`config.mk`:
```
export PLATFORM = asap7
export DESIGN_NAME = ahblite_s_port_marb
export DESIGN_NICKNAME = d
export VERILOG_FILES = /design/src/rtl/ahblite_s_port_marb.sv
export SDC_FILE = /design/constraint.sdc
export NUM_CORES = 1
export LEC_CHECK = 0
export BUFFER_PORTS_ARGS = -buffer_cell BUFx2_ASAP7_75t_R
export CAP_MARGIN = 20
export CORE_AREA = 1 1 15.2 15.4
export CORNER = TC
export CTS_CLUSTER_SIZE = 24
export DETAILED_ROUTE_END_ITERATION = 8
export DIE_AREA = 0 0 16.2 16.4
export PLACE_DENSITY = 0.66
export SLEW_MARGIN = 20
export SYNTH_ARGS = -nofsm -noshare
export SYNTH_HDL_FRONTEND = slang
export SYNTH_SLANG_ARGS = --single-unit
```
`constraint.sdc`:
```
# times in ps, capacitances in fF
create_clock -name clk -period 960 [get_ports clk]
set_input_delay 192 -clock clk [delete_from_list [all_inputs] [get_ports clk]]
set_output_delay 192 -clock clk [all_outputs]
set_load 10 [all_outputs]
```
`src/rtl/ahblite_s_port_marb.sv`:
```
// ahblite_s_port_marb: round-robin multi-master arbiter in front of one AHB-Lite slave port.
// Optional locked-burst retention is enabled by defining AHBLITE_S_PORT_MARB_LOCK_EN.
module ahblite_s_port_marb #(
    parameter int AHB_AW  = 32,
    parameter int AHB_DW  = 32,
    parameter int MST_NUM = 4
) (
    input  logic                             clk,
    input  logic                             rst_n,
    output logic                             hsel_o,
    output logic [AHB_AW-1:0]                haddr_o,
    output logic                             hwrite_o,
    output logic [1:0]                       htrans_o,
    output logic [2:0]                       hsize_o,
    output logic [2:0]                       hburst_o,
    output logic [3:0]                       hprot_o,
    output logic                             hmastlock_o,
    output logic [AHB_DW-1:0]                hwdata_o,
    output logic                             hready_o,
    input  logic                             hreadyout_i,
    input  logic                             hresp_i,
    input  logic [AHB_DW-1:0]                hrdata_i,
    input  logic [MST_NUM-1:0]               s_req_i,
    output logic [MST_NUM-1:0]               s_grant_o,
    output logic [MST_NUM-1:0]               s_dgrant_o,
    input  logic [MST_NUM-1:0][AHB_AW-1:0]   s_haddr_i,
    input  logic [MST_NUM-1:0]               s_hwrite_i,
    input  logic [MST_NUM-1:0][1:0]          s_htrans_i,
    input  logic [MST_NUM-1:0][2:0]          s_hsize_i,
    input  logic [MST_NUM-1:0][2:0]          s_hburst_i,
    input  logic [MST_NUM-1:0][3:0]          s_hprot_i,
    input  logic [MST_NUM-1:0]               s_hmastlock_i,
    input  logic [MST_NUM-1:0][AHB_DW-1:0]   s_hwdata_i,
    output logic                             s_hready_o,
    output logic                             s_hresp_o,
    output logic [AHB_DW-1:0]                s_hrdata_o
);
    localparam int MW = $clog2(MST_NUM);
    typedef enum logic [1:0] {IDLE, ARB, ACCESS} state_e;
    state_e           state_q, state_d;
    logic [MW-1:0]    cur_q, cur_d, dmst_q, dmst_d, rr_mst;
    logic             dval_q, dval_d;
    logic [4:0]       beat_q, beat_d, limit;
    logic             grant, accept, incr_end, burst_end, lock;

    assign grant       = state_q == ACCESS;
    assign hsel_o      = state_q != IDLE;
    assign haddr_o     = grant ? s_haddr_i[cur_q] : '0;
    assign hwrite_o    = grant ? s_hwrite_i[cur_q] : 1'b0;
    assign htrans_o    = grant ? s_htrans_i[cur_q] : 2'b00;
    assign hsize_o     = grant ? s_hsize_i[cur_q] : '0;
    assign hburst_o    = grant ? s_hburst_i[cur_q] : '0;
    assign hprot_o     = grant ? s_hprot_i[cur_q] : '0;
    assign s_grant_o   = grant ? MST_NUM'(1) << cur_q : '0;
    assign s_dgrant_o  = dval_q ? MST_NUM'(1) << dmst_q : '0;
    assign hwdata_o    = dval_q ? s_hwdata_i[dmst_q] : '0;
    assign hready_o    = hreadyout_i;
    assign s_hready_o  = hreadyout_i;
    assign s_hresp_o   = hresp_i;
    assign s_hrdata_o  = hrdata_i;

`ifdef AHBLITE_S_PORT_MARB_LOCK_EN
    assign lock        = s_hmastlock_i[cur_q];
    assign hmastlock_o = grant & lock;
`else
    logic unused_mastlock;
    assign unused_mastlock = |s_hmastlock_i;
    assign lock        = 1'b0;
    assign hmastlock_o = 1'b0;
`endif

    assign accept    = grant && htrans_o[1] && hreadyout_i;
    assign limit     = hburst_o[2:1] == 2'b00 ? 5'd1 : hburst_o[2:1] == 2'b01 ? 5'd4 :
                       hburst_o[2:1] == 2'b10 ? 5'd8 : 5'd16;
    assign incr_end  = htrans_o == 2'b00 || (htrans_o == 2'b10 && beat_q != 5'd0);
    // The second ERROR cycle ends the burst whatever the beat count.
    assign burst_end = grant && hreadyout_i &&
                       (hresp_i || (hburst_o == 3'b001 ? incr_end : accept && beat_q + 5'd1 == limit));

    // Lowest requester above cur_q wins; otherwise wrap to the lowest at or below it.
    always_comb begin
        rr_mst = cur_q;
        for (int i = MST_NUM - 1; i >= 0; i--)
            if (s_req_i[i] && i <= int'(cur_q)) rr_mst = MW'(i);
        for (int i = MST_NUM - 1; i >= 0; i--)
            if (s_req_i[i] && i > int'(cur_q)) rr_mst = MW'(i);
    end

    always_comb begin
        state_d = state_q;
        cur_d   = cur_q;
        beat_d  = beat_q;
        dval_d  = hreadyout_i ? accept : dval_q;
        dmst_d  = accept ? cur_q : dmst_q;
        unique case (state_q)
            IDLE:    state_d = |s_req_i ? ARB : IDLE;
            ARB:     begin
                state_d = ACCESS;
                cur_d   = rr_mst;
            end
            ACCESS:  begin
                beat_d  = burst_end ? 5'd0 : beat_q + 5'(accept);
                state_d = !burst_end ? ACCESS : lock ? ACCESS : |s_req_i ? ARB : IDLE;
            end
            default: state_d = IDLE;
        endcase
    end

    always_ff @(posedge clk or negedge rst_n) begin
        if (!rst_n) begin
            state_q <= IDLE;
            cur_q   <= MW'(MST_NUM - 1);
            beat_q  <= '0;
            dval_q  <= 1'b0;
            dmst_q  <= '0;
        end else begin
            state_q <= state_d;
            cur_q   <= cur_d;
            beat_q  <= beat_d;
            dval_q  <= dval_d;
            dmst_q  <= dmst_d;
        end
    end
endmodule
```
`asap7_excerpts/config.mk`:
```
# Excerpt of asap7/config.mk
# The design's config.mk overrides what is set with ?=.
export DONT_USE_CELLS          = *x1p*_ASAP7* *xp*_ASAP7*
export DONT_USE_CELLS          += SDF* ICG*
export MIN_ROUTING_LAYER       ?= M2
export MIN_CLK_ROUTING_LAYER   ?= M4
export MAX_ROUTING_LAYER       ?= M7
```
`asap7_excerpts/tech.lef`:
```
# Excerpt of asap7/lef/asap7_tech_1x_201209.lef
LAYER M2
  TYPE ROUTING ;
  DIRECTION HORIZONTAL ;
  WIDTH 0.018 ;
  PITCH 0.045 0.036 ;
END M2
LAYER M3
  TYPE ROUTING ;
  DIRECTION VERTICAL ;
  PITCH 0.036 ;
  WIDTH 0.018 ;
END M3
LAYER M4
  TYPE ROUTING ;
  DIRECTION HORIZONTAL ;
  PITCH 0.048 ;
  WIDTH 0.024 ;
END M4
LAYER M5
  TYPE ROUTING ;
  DIRECTION VERTICAL ;
  PITCH 0.048 ;
  WIDTH 0.024 ;
END M5
LAYER M6
  TYPE ROUTING ;
  DIRECTION HORIZONTAL ;
  PITCH 0.064 ;
  WIDTH 0.032 ;
END M6
LAYER M7
  TYPE ROUTING ;
  DIRECTION VERTICAL ;
  PITCH 0.064 ;
  WIDTH 0.032 ;
  TYPE ROUTING ;
  DIRECTION VERTICAL ;
END M7
# Excerpt of asap7/lef/asap7sc7p5t_28_R_1x_220121a.lef
SITE asap7sc7p5t
  CLASS CORE ;
  SIZE 0.054 BY 0.270 ;
END asap7sc7p5t
```
`asap7_excerpts/setRC.tcl`:
```
# Excerpt of asap7/setRC.tcl
# kohm/um and fF/um, for estimates until the routed wires are extracted.
set_layer_rc -layer M2 -resistance 4.62311E-02 -capacitance 1.84542E-01
set_layer_rc -layer M3 -resistance 3.63251E-02 -capacitance 1.53955E-01
set_layer_rc -layer M4 -resistance 2.03083E-02 -capacitance 1.89434E-01
set_layer_rc -layer M5 -resistance 1.93005E-02 -capacitance 1.71593E-01
set_layer_rc -layer M6 -resistance 1.18619E-02 -capacitance 1.76146E-01
set_layer_rc -layer M7 -resistance 1.25311E-02 -capacitance 1.47030E-01
set_wire_rc -signal -resistance 3.23151E-02 -capacitance 1.73323E-01
set_wire_rc -clock -resistance 5.13971E-02 -capacitance 1.44549E-01
```
`asap7_excerpts/cells.lib`:
```
/* Parts of the Liberty data used for synthesis and timing (excerpt, values as in the source). It
   holds, for a selection of cell families, the type with the most instances after synthesis (run
   1). Some cells of the worst setup path after synthesis (run 1) are included. Delay tables are
   given for some arcs of that path, cut to the rows and columns near its slews and loads. Where
   several tables fit an arc's edges, the slowest sets its delay; tables that set no delay on this
   path are left out. The other tables are samples, cut to their first index points. Units and
   nominal conditions, the same in each file, are given once. Other cells, attributes and tables are
   omitted. */
/* asap7/lib/NLDM/asap7sc7p5t_AO_RVT_TT_nldm_211120.lib.gz */
library (asap7sc7p5t_AO_RVT_TT_nldm_211120) {
  delay_model : table_lookup;
  capacitive_load_unit (1,ff);
  leakage_power_unit : "1pW";
  time_unit : "1ps";
  voltage_unit : "1V";
  nom_temperature : 25;
  nom_voltage : 0.7;
  operating_conditions (PVT_0P7V_25C) {
    process : 1;
    temperature : 25;
    voltage : 0.7;
  }
  lu_table_template (delay_template_7x7_x1) {
    variable_1 : input_net_transition;
    variable_2 : total_output_net_capacitance;
  }
  power_lut_template (power_template_7x7_x1) {
    variable_1 : input_transition_time;
    variable_2 : total_output_net_capacitance;
  }
  cell (AO21x1_ASAP7_75t_R) {
    area : 0.08748;
    leakage_power () {
      value : 121.333;
    }
    pin (Y) {
      direction : output;
      function : "(A1 * A2) + (B)";
      timing () {
        related_pin : "B";
        timing_sense : positive_unate;
        timing_type : combinational;
        when : "(!A1 * A2)";
        cell_fall (delay_template_7x7_x1) {
          index_1 ("5, 10, 20");
          index_2 ("0.72, 1.44");
          values ( \
            "20.81, 23.8612", \
            "22.0584, 25.1099", \
            "24.6174, 27.6486" \
          );
        }
      }
      internal_power () {
        related_pin : "B";
        when : "(!A1 * !A2)";
        rise_power (power_template_7x7_x1) {
          index_1 ("5, 10, 20");
          index_2 ("0.72, 1.44, 2.88");
          values ( \
            "0.101072, 0.105126, 0.108445", \
            "0.096912, 0.100737, 0.104178", \
            "0.092836, 0.0960597, 0.100402" \
          );
        }
      }
    }
    pin (A1) {
      direction : input;
      capacitance : 0.556025;
    }
    pin (A2) {
      direction : input;
      capacitance : 0.57002;
    }
    pin (B) {
      direction : input;
      capacitance : 0.570737;
    }
  }
}
/* asap7/lib/NLDM/asap7sc7p5t_INVBUF_RVT_TT_nldm_220122.lib.gz */
library (asap7sc7p5t_INVBUF_RVT_TT_nldm_211120) {
  cell (BUFx2_ASAP7_75t_R) {
    area : 0.0729;
    leakage_power () {
      value : 136.426;
    }
    pin (Y) {
      direction : output;
      function : "A";
    }
    pin (A) {
      direction : input;
      capacitance : 0.534279;
    }
  }
}
/* asap7/lib/NLDM/asap7sc7p5t_OA_RVT_TT_nldm_211120.lib.gz */
library (asap7sc7p5t_OA_RVT_TT_nldm_211120) {
  lu_table_template (delay_template_7x7_x1) {
    variable_1 : input_net_transition;
    variable_2 : total_output_net_capacitance;
  }
  cell (OA211x2_ASAP7_75t_R) {
    area : 0.11664;
    leakage_power () {
      value : 158.446;
    }
    pin (Y) {
      direction : output;
      function : "(A1 * B * C) + (A2 * B * C)";
      timing () {
        related_pin : "B";
        timing_sense : positive_unate;
        timing_type : combinational;
        when : "(A1 * !A2 * C)";
        cell_fall (delay_template_7x7_x1) {
          index_1 ("5, 10, 20");
          index_2 ("2.88, 5.76, 11.52");
          values ( \
            "38.7632, 45.3739, 56.333", \
            "40.4757, 47.0865, 58.0509", \
            "43.8654, 50.4735, 61.4356" \
          );
        }
      }
    }
    pin (A1) {
      direction : input;
      capacitance : 0.488092;
    }
    pin (A2) {
      direction : input;
      capacitance : 0.516908;
    }
    pin (B) {
      direction : input;
      capacitance : 0.393812;
    }
    pin (C) {
      direction : input;
      capacitance : 0.404454;
    }
  }
}
/* asap7/lib/NLDM/asap7sc7p5t_SIMPLE_RVT_TT_nldm_211120.lib.gz */
library (asap7sc7p5t_SIMPLE_RVT_TT_nldm_211120) {
  lu_table_template (delay_template_7x7_x1) {
    variable_1 : input_net_transition;
    variable_2 : total_output_net_capacitance;
  }
  power_lut_template (power_template_7x7_x1) {
    variable_1 : input_transition_time;
    variable_2 : total_output_net_capacitance;
  }
  cell (AND2x2_ASAP7_75t_R) {
    area : 0.08748;
    leakage_power () {
      value : 149.786;
    }
    pin (Y) {
      direction : output;
      function : "(A * B)";
      timing () {
        related_pin : "B";
        timing_sense : positive_unate;
        timing_type : combinational;
        cell_fall (delay_template_7x7_x1) {
          index_1 ("5, 10");
          index_2 ("1.44, 2.88, 5.76");
          values ( \
            "19.0076, 22.1021, 27.4", \
            "20.6979, 23.8095, 29.1045" \
          );
        }
      }
      internal_power () {
        related_pin : "B";
        rise_power (power_template_7x7_x1) {
          index_1 ("5, 10");
          index_2 ("1.44, 2.88, 5.76");
          values ( \
            "0.175097, 0.183024, 0.191141", \
            "0.171715, 0.179555, 0.187858" \
          );
        }
      }
    }
    pin (A) {
      direction : input;
      capacitance : 0.483326;
    }
    pin (B) {
      direction : input;
      capacitance : 0.526322;
    }
  }
  cell (OR2x2_ASAP7_75t_R) {
    area : 0.08748;
    pin (Y) {
      direction : output;
      function : "(A) + (B)";
      timing () {
        related_pin : "B";
        timing_sense : positive_unate;
        timing_type : combinational;
        cell_fall (delay_template_7x7_x1) {
          index_1 ("5, 10, 20");
          index_2 ("1.44, 2.88, 5.76");
          values ( \
            "22.7402, 26.1801, 31.8515", \
            "24.0987, 27.5225, 33.2169", \
            "27.3217, 30.7461, 36.4453" \
          );
        }
      }
    }
    pin (A) {
      direction : input;
      capacitance : 0.506717;
    }
    pin (B) {
      direction : input;
      capacitance : 0.520764;
    }
  }
}
```
# Use of the excerpt's cells after synthesis (run 1)
[synth_cell_usage] lib_cell="AND2x2" count=161 area_um2=14.084
[synth_cell_usage] lib_cell="AO21x1" count=159 area_um2=13.909
[synth_cell_usage] lib_cell="BUFx2" count=93 area_um2=6.780
[synth_cell_usage] lib_cell="OA211x2" count=78 area_um2=9.098
[synth_cell_usage] lib_cell="OR2x2" count=73 area_um2=6.386
[synth_cell_usage] lib_cell="types not in the excerpt (29)" count=105 area_um2=14.113
[synth_cell_usage] lib_cell="total" count=669 area_um2=64.371

# Cell delays on the worst setup path before layout (run 1)
# OpenSTA, ideal clock, no wires.
[synth_path_start] path_type="input-to-output" port_arrival_ps=192.0
[synth_arcs] lib_cell="AND2x2" pins="B->Y" edges="fall->fall" in_slew_ps=0.0 load_cap_fF=0.57 cell_delay_ps=15.5
[synth_arcs] lib_cell="AO21x1" pins="B->Y" edges="fall->fall" in_slew_ps=7.3 load_cap_fF=0.52 cell_delay_ps=20.5
[synth_arcs] lib_cell="OR2x2" pins="B->Y" edges="fall->fall" in_slew_ps=8.8 load_cap_fF=0.39 cell_delay_ps=21.3
[synth_arcs] lib_cell="OA211x2" pins="B->Y" edges="fall->fall" in_slew_ps=7.8 load_cap_fF=10.00 cell_delay_ps=54.4
[synth_capture] arrival_ps=303.7 required_ps=768.0 path_slack_ps=464.3

==> run_results.csv, run 1 <==
group,metric,value,unit
cts,cts_hold_buf,0,
cells_and_area,final_net_count,1346,
detailed_routing,drt_iter0_markers,171,
logic_synthesis,yosysWarnings,1,
cells_and_area,utilization,44.7,%
logic_synthesis,synth_most_common_cell,"AND2x2",
logic_synthesis,synth_common_cells,"161 x AND2x2, 159 x AO21x1, 93 x BUFx2, 78 x OA211x2, 73 x OR2x2",
timing,setup_viol,0,
die,io_pins,474,
power,p_per_area,6640,mW/mm2
detailed_routing,firstDrtPassIters,4,
worst_setup_path,cp_cell_sequence,"BUFx3 > INVx2 > BUFx3 > AO21x1 > OR2x2 > OA211x2 > BUFx2",
logic_synthesis,ys_seq_elements,12,
logic_synthesis,synth-main-ff-cell,"DFFASRHQNx1",
global_route,grt_pass1_wl,3470,um
logic_synthesis,syn_avg_cell_area,0.0962,um2
detailed_routing,routed_wl,2360,um
logic_synthesis,ys_types,34,
timing,drv_slew,0,
run_status,status,"finished clean",
die,start_util,31.8,%
timing,max_clock_freq,1410,MHz
timing,worst_pin_slew,245,ps
worst_setup_path,startpoint_type,"register",
worst_setup_path,crit_family,"buffers and inverters",
timing,period_minus_slack,709,ps
detailed_routing,ant_nets,0,
worst_setup_path,critPathBufInv,4,
timing,fin_worst_skew,2.20,ps
cts,numCtsBuffers,3,
worst_setup_path,end_kind,"output port",
timing,grt_setup_unrepaired,"no",
global_route,first_global_vias,6761,
die,die_w,16.2,um
worst_setup_path,crit_path_max_incr_delay,83,ps
worst_setup_path,arrival,517,ps
timing,finalSetupTns,0,ps
logic_synthesis,synthArstFlopShare,100,%
min_path,hold_path_class,"reg -> reg",
power,ir_drop,0.00150,V
worst_setup_path,critPathMaxFanout,99,
power,leakage,85.0,nW
cts,cts_tree,"done",
die,die_h,16.4,um
min_path,min_path_cells,1,
detailed_routing,wl_per_cell,2.14,um
logic_synthesis,syn_area,64.4,um2
worst_setup_path,crit_top_cell,"BUFx3",
cells_and_area,syn2layout_area_growth,40.7,%
logic_synthesis,yosysTopAreaCell,"AND2x2",
logic_synthesis,ys_top_cells_by_area,"AND2x2 22%, AO21x1 22%, OA211x2 14%",
cts,clkSinkCount,12,
cts,cts_buffer_depth,2,
logic_synthesis,synthCells,669,
worst_setup_path,critical_path_cell_count,7,
timing,relSlewSlack,23.4,%
logic_synthesis,netlist.area_leader.share,21.9,%
placement,globalplace.congestion,0.617,
detailed_routing,remaining_drc_errors,0,
die,core-area,202,um2
placement,dp_hpwl,1890,um
cts,cts_resized,0,
cts,clk_latency,49,ps
cells_and_area,layout-drive-gt1-share,75.1,%
global_route,grt_max_degree,100,
timing,hold_viol,0,
logic_synthesis,ys_seq_area_share,7.07,%
cts,root_buffer,"BUFx4",
worst_setup_path,r2r_cells,9,
cells_and_area,n_fill_cell,1120,
timing,fin_crit_sh,73.8,%
cts,cts_setup_buffers,0,
timing,hold_ws,59.9,ps
die,row_count,53,
die,dieArea,266,um2
global_route,grt_overflow_total,0,
cts,clk_pin_slew,17,ps
worst_setup_path,critical_path_required,768,ps
global_route,grtUsageTotal,10.0,%
worst_setup_path,cp_slowest_cell,"BUFx3",
detailed_routing,viasPerCell,6.51,
cts,cts_max_level,1,
detailed_routing,vias,7157,
cells_and_area,antennaDiodeCount,0,
worst_setup_path,criticalPathCategory,"reg -> out",
placement,io_buffers,404,
job,cap_violations,0,
[sequential cells by signal, indices dropped and copies added (netlist names)]
register  count
state_q       2
cur_q         2
beat_q        5
dval_q        1
dmst_q        2
[metrics by stage]
stage	std cells	worst slack, ps	cell area, um2	total power [mW]
after floorplan	680	464	64.9	0.536
after global placement	1095	291	90.1	0.588
after detailed placement	1095	291	90.1	0.589
after CTS	1099	237	90.6	0.604
after global routing	1099	225	90.6	0.624
final	1099	251	90.6	0.601
[worst reg2reg max path: stages, from the launching register on]
cell	delay [ps]
DFFASRHQNx1	56
BUFx3	69
INVx2	82
BUFx3	90
AO211x2	88
OAI21x1	19
OA211x2	47
OR3x1	34
AO32x1	55
AOI211x1	23
[cells in the final DEF, fill, tap and decap left out, types with 4 or more instances in the layout]
cell,Yosys,final
BUFx3,2,5
OA211x2,78,78
OAI21x1,5,5
DFFASRHQNx1,12,12
TIEHIx1,1,12
AO21x1,159,159
INVx1,13,12
OR2x2,73,73
AND2x2,161,161
BUFx2,93,404
NOR2x1,8,8
OA21x2,8,8
NAND2x1,12,12
XNOR2x2,4,4
AND3x1,8,8
[report_power, final]
part,switching (mW),internal [mW],total (mW),leakage [nW]
Sequential,0.00825,0.0239,0.0321,2.02
Combinational,0.307,0.248,0.555,82.4
Clock,0.00501,0.00908,0.0141,0.597
[cells by family (layout without fill, tap and decap cells)]
family	Yosys count	in the layout	share of synthesized area [%]
simple gates	271	271	37.1
compound gates	263	263	41.1
buf+inv	115	428	13.1
flops	12	12	7.07
xor+xnor	6	6	1.49
other cells	2	13	0.136
[final cells by class]
class	instances	area, um2	share of cell area [%]
multi-input combinational	540	51.3	56.6
timing repair buffer	409	29.9	33.0
sequential	12	4.55	5.02
tap	106	3.09	3.41
inverter	15	0.700	0.773
tie	13	0.569	0.628
clock buffer	4	0.481	0.531
[layer usage]
| metal | up-vias | global-route usage [%] | wire, um |
|---|---|---|---|
| M7 | - | 0 | 0 |
| M6 | 0 | 0.261 | 2 |
| M5 | 20 | 3.20 | 153 |
| M4 | 170 | 9.11 | 585 |
| M3 | 636 | 16.8 | 876 |
| M2 | 3429 | 20.6 | 738 |
| M1 | 2902 | - | - |
[path summary, 6_finish.rpt]
check	start	endpoint	slack [ps]
setup / recovery	cur_q[1]	haddr_o[7]	251
hold / removal	dval_q	dval_q	60
setup reg to reg	cur_q[1]	beat_q[1]	377
hold reg to reg	dval_q	dval_q	60
max in group asynchronous	rst_n	cur_q[0]	779
min in group asynchronous	rst_n	beat_q[1]	143
(Power assumes the default switching activity.)
==> run 2, diff against run 1 <==
--- a/config.mk
+++ b/config.mk
@@ -5,14 +5,15 @@
 export SDC_FILE = /design/constraint.sdc
 export NUM_CORES = 1
 export LEC_CHECK = 0
+export ABC_AREA = 1
 export BUFFER_PORTS_ARGS = -buffer_cell BUFx2_ASAP7_75t_R
 export CAP_MARGIN = 20
-export CORE_AREA = 1 1 15.2 15.4
+export CORE_AREA = 1 1 15.3 15.5
 export CORNER = TC
 export CTS_CLUSTER_SIZE = 24
 export DETAILED_ROUTE_END_ITERATION = 8
-export DIE_AREA = 0 0 16.2 16.4
-export PLACE_DENSITY = 0.66
+export DIE_AREA = 0 0 16.3 16.5
+export PLACE_DENSITY = 0.61
 export SLEW_MARGIN = 20
 export SYNTH_ARGS = -nofsm -noshare
 export SYNTH_HDL_FRONTEND = slang
==> constraint.sdc (replaced) <==
# times in ps, capacitances in fF
create_clock -name clk -period 570 [get_ports clk]
set_input_delay 114 -clock clk [delete_from_list [all_inputs] [get_ports clk]]
set_output_delay 114 -clock clk [all_outputs]
set_load 10 [all_outputs]
==> run 2 against run 1 <==
Worst hold slack better by 5.6 ps. Clock skew is 0.38 ps lower. Flip-flop and latch count stayed put. Largest power group unchanged. Setup slack worse by 200 ps. Synthesized area is 19% lower. First-iteration DRC count is 64% lower. Critical path type unchanged. Clock power is 74% higher.
==> run_results.csv, run 2 <==
group,metric,value,unit
worst_setup_path,arrival,402,ps
cts,cts_hold_buf,0,
timing,grt_setup_unrepaired,"no",
cells_and_area,syn2layout_area_growth,53.5,%
timing,drv_slew,0,
job,cap_violations,0,
global_route,top_usage_layer,"M2",
detailed_routing,ant_nets,0,
global_route,grt_overflow_total,0,
logic_synthesis,ys_seq_area_share,8.67,%
die,start_util,25.7,%
global_route,m4_usage,8.41,%
cells_and_area,largest_reg_flops,5,
cts,cts_resized,0,
logic_synthesis,synth_common_cells,"144 x AO22x1, 76 x OA21x2, 71 x BUFx2, 30 x NOR2x1, 28 x INVx1",
timing,hold_viol,0,
cells_and_area,final_net_count,1172,
worst_setup_path,critical_path_required,456,ps
detailed_routing,vias,6238,
die,row_count,53,
detailed_routing,routed_wl,2330,um
cells_and_area,regMostFlops,"beat_q",
placement,io_buffers,404,
logic_synthesis,syn_area,52.5,um2
cells_and_area,layout_commonest_cell,"BUFx2",
logic_synthesis,syn_avg_cell_area,0.112,um2
global_route,global_route.usage.m3,15.2,%
detailed_routing,remaining_drc_errors,0,
worst_setup_path,startpoint_type,"register",
die,io_pins,474,
logic_synthesis,synth_most_common_cell,"AO22x1",
cts,cts_tree,"done",
cts,cts_max_level,1,
detailed_routing,wl_m2,728,um
global_route,first_global_vias,6033,
cts,numCtsBuffers,3,
logic_synthesis,synthCells,468,
detailed_routing,dr_wl_m4,504,um
timing,max_clock_freq,1940,MHz
logic_synthesis,yosysTopAreaCell,"AO22x1",
cells_and_area,final_cell_mix,"404 x BUFx2, 144 x AO22x1, 76 x OA21x2",
timing,setup_viol,0,
timing,period_minus_slack,516,ps
power,p_per_area,10500,mW/mm2
logic_synthesis,ys_top_cells_by_area,"AO22x1 36%, OA21x2 15%, BUFx2 9.9%",
global_route,grt_max_degree,47,
detailed_routing,wl_per_cell,2.51,um
global_route,grt_util_m2,19.5,%
min_path,hold_path_class,"in -> async",
die,die_w,16.3,um
global_route,grtUsageTotal,9.60,%
cts,cts_buffer_depth,2,
logic_synthesis,synth-main-ff-cell,"DFFASRHQNx1",
logic_synthesis,netlist.area_leader.share,36.0,%
die,core-area,204,um2
cells_and_area,layout-drive-gt1-share,63.2,%
timing,fin_crit_sh,90.6,%
run_status,status,"finished clean",
worst_setup_path,end_kind,"output port",
logic_synthesis,synthArstFlopShare,100,%
die,dieArea,269,um2
power,ir_drop,0.00216,V
cts,clk_latency,49,ps
placement,dp_hpwl,1970,um
worst_setup_path,critPathMaxFanout,36,
die,die_h,16.5,um
logic_synthesis,yosysWarnings,1,
placement,globalplace.congestion,0.594,
detailed_routing,drt_iter0_markers,62,
cts,clk_pin_slew,18,ps
cells_and_area,final_area,80.5,um2
timing,relSlewSlack,36.5,%
timing,fin_worst_skew,1.83,ps
worst_setup_path,r2r_cells,10,
power,leakage,67.2,nW
placement,placed_cell_area,80.0,um2
timing,finalSetupTns,0,ps
cells_and_area,antennaDiodeCount,0,
logic_synthesis,ys_types,28,
cts,cts_setup_buffers,0,
worst_setup_path,criticalPathCategory,"reg -> out",
logic_synthesis,ys_seq_elements,12,
global_route,grt_pass1_wl,3280,um
detailed_routing,viasPerCell,6.74,
detailed_routing,firstDrtPassIters,4,
timing,worst_pin_slew,203,ps
detailed_routing,wl_m3,810,um
cts,root_buffer,"BUFx4",
cts,clkSinkCount,12,
[run 2: where the power goes]
part,leakage [nW],internal (mW),switching [mW]
sequential,1.96,0.0393,0.0219
combinational,64.7,0.272,0.485
clock,0.597,0.0153,0.00917
total,67.2,0.327,0.516
[run 2: per-stage QoR]
step	hold WS, ps	cells	utilization (%)	power (mW)	worst slack [ps]
2_1_floorplan	83.2	479	-	0.718	208
3_3_place_gp	79.0	921	39.2	0.820	111
3_5_place_dp	80.1	921	39.2	0.821	109
4_1_cts	65.2	925	39.5	0.847	53.0
5_1_grt	65.1	925	39.5	0.876	41.0
6_report	65.5	925	39.5	0.843	53.7
[run 2: path summary, 6_finish.rpt]
| kind | start | to | slack (ps) |
|---|---|---|---|
| setup reg to reg | cur_q[1] | state_q[1] | 114 |
| hold reg to reg | state_q[1] | state_q[0] | 80 |
| min in group clk | state_q[1] | state_q[0] | 80 |
| max in group asynchronous | rst_n | cur_q[1] | 467 |
| setup / recovery | cur_q[1] | haddr_o[2] | 54 |
| hold / removal | rst_n | beat_q[3] | 65 |
[run 2: layout make-up]
| cell class | instances | area [um2] |
|---|---|---|
| clock buffer | 4 | 0.481 |
| fill | 1066 | 123 |
| inverter | 34 | 1.74 |
| multi-input combinational | 346 | 40.1 |
| sequential | 12 | 4.55 |
| tap | 106 | 3.09 |
| tie | 13 | 0.569 |
| timing repair buffer | 410 | 30.0 |
[run 2: cells by family after synthesis]
group           Yosys count  synth area share, %
xor+xnor                  6                 1.83
buf+inv                 108                 14.7
other cells               2                0.167
simple gates             76                 14.0
flops                    12                 8.67
compound gates          264                 60.6
[run 2: worst max-delay path, cell delays in order (launching register included)]
cell and delay [ps]:
DFFASRHQNx1 120, NOR2x2 91, BUFx3 48, AO22x1 28
OA21x2 24, BUFx2 36
[run 2: metal layers]
| metal | vias up | part of all wire [%] |
|---|---|---|
| M6 | 0 | 0.22 |
| M1 | 2411 | - |
| M3 | 577 | 35 |
| M7 | - | 0 |
| M4 | 261 | 22 |
| M5 | 12 | 12 |
| M2 | 2977 | 31 |
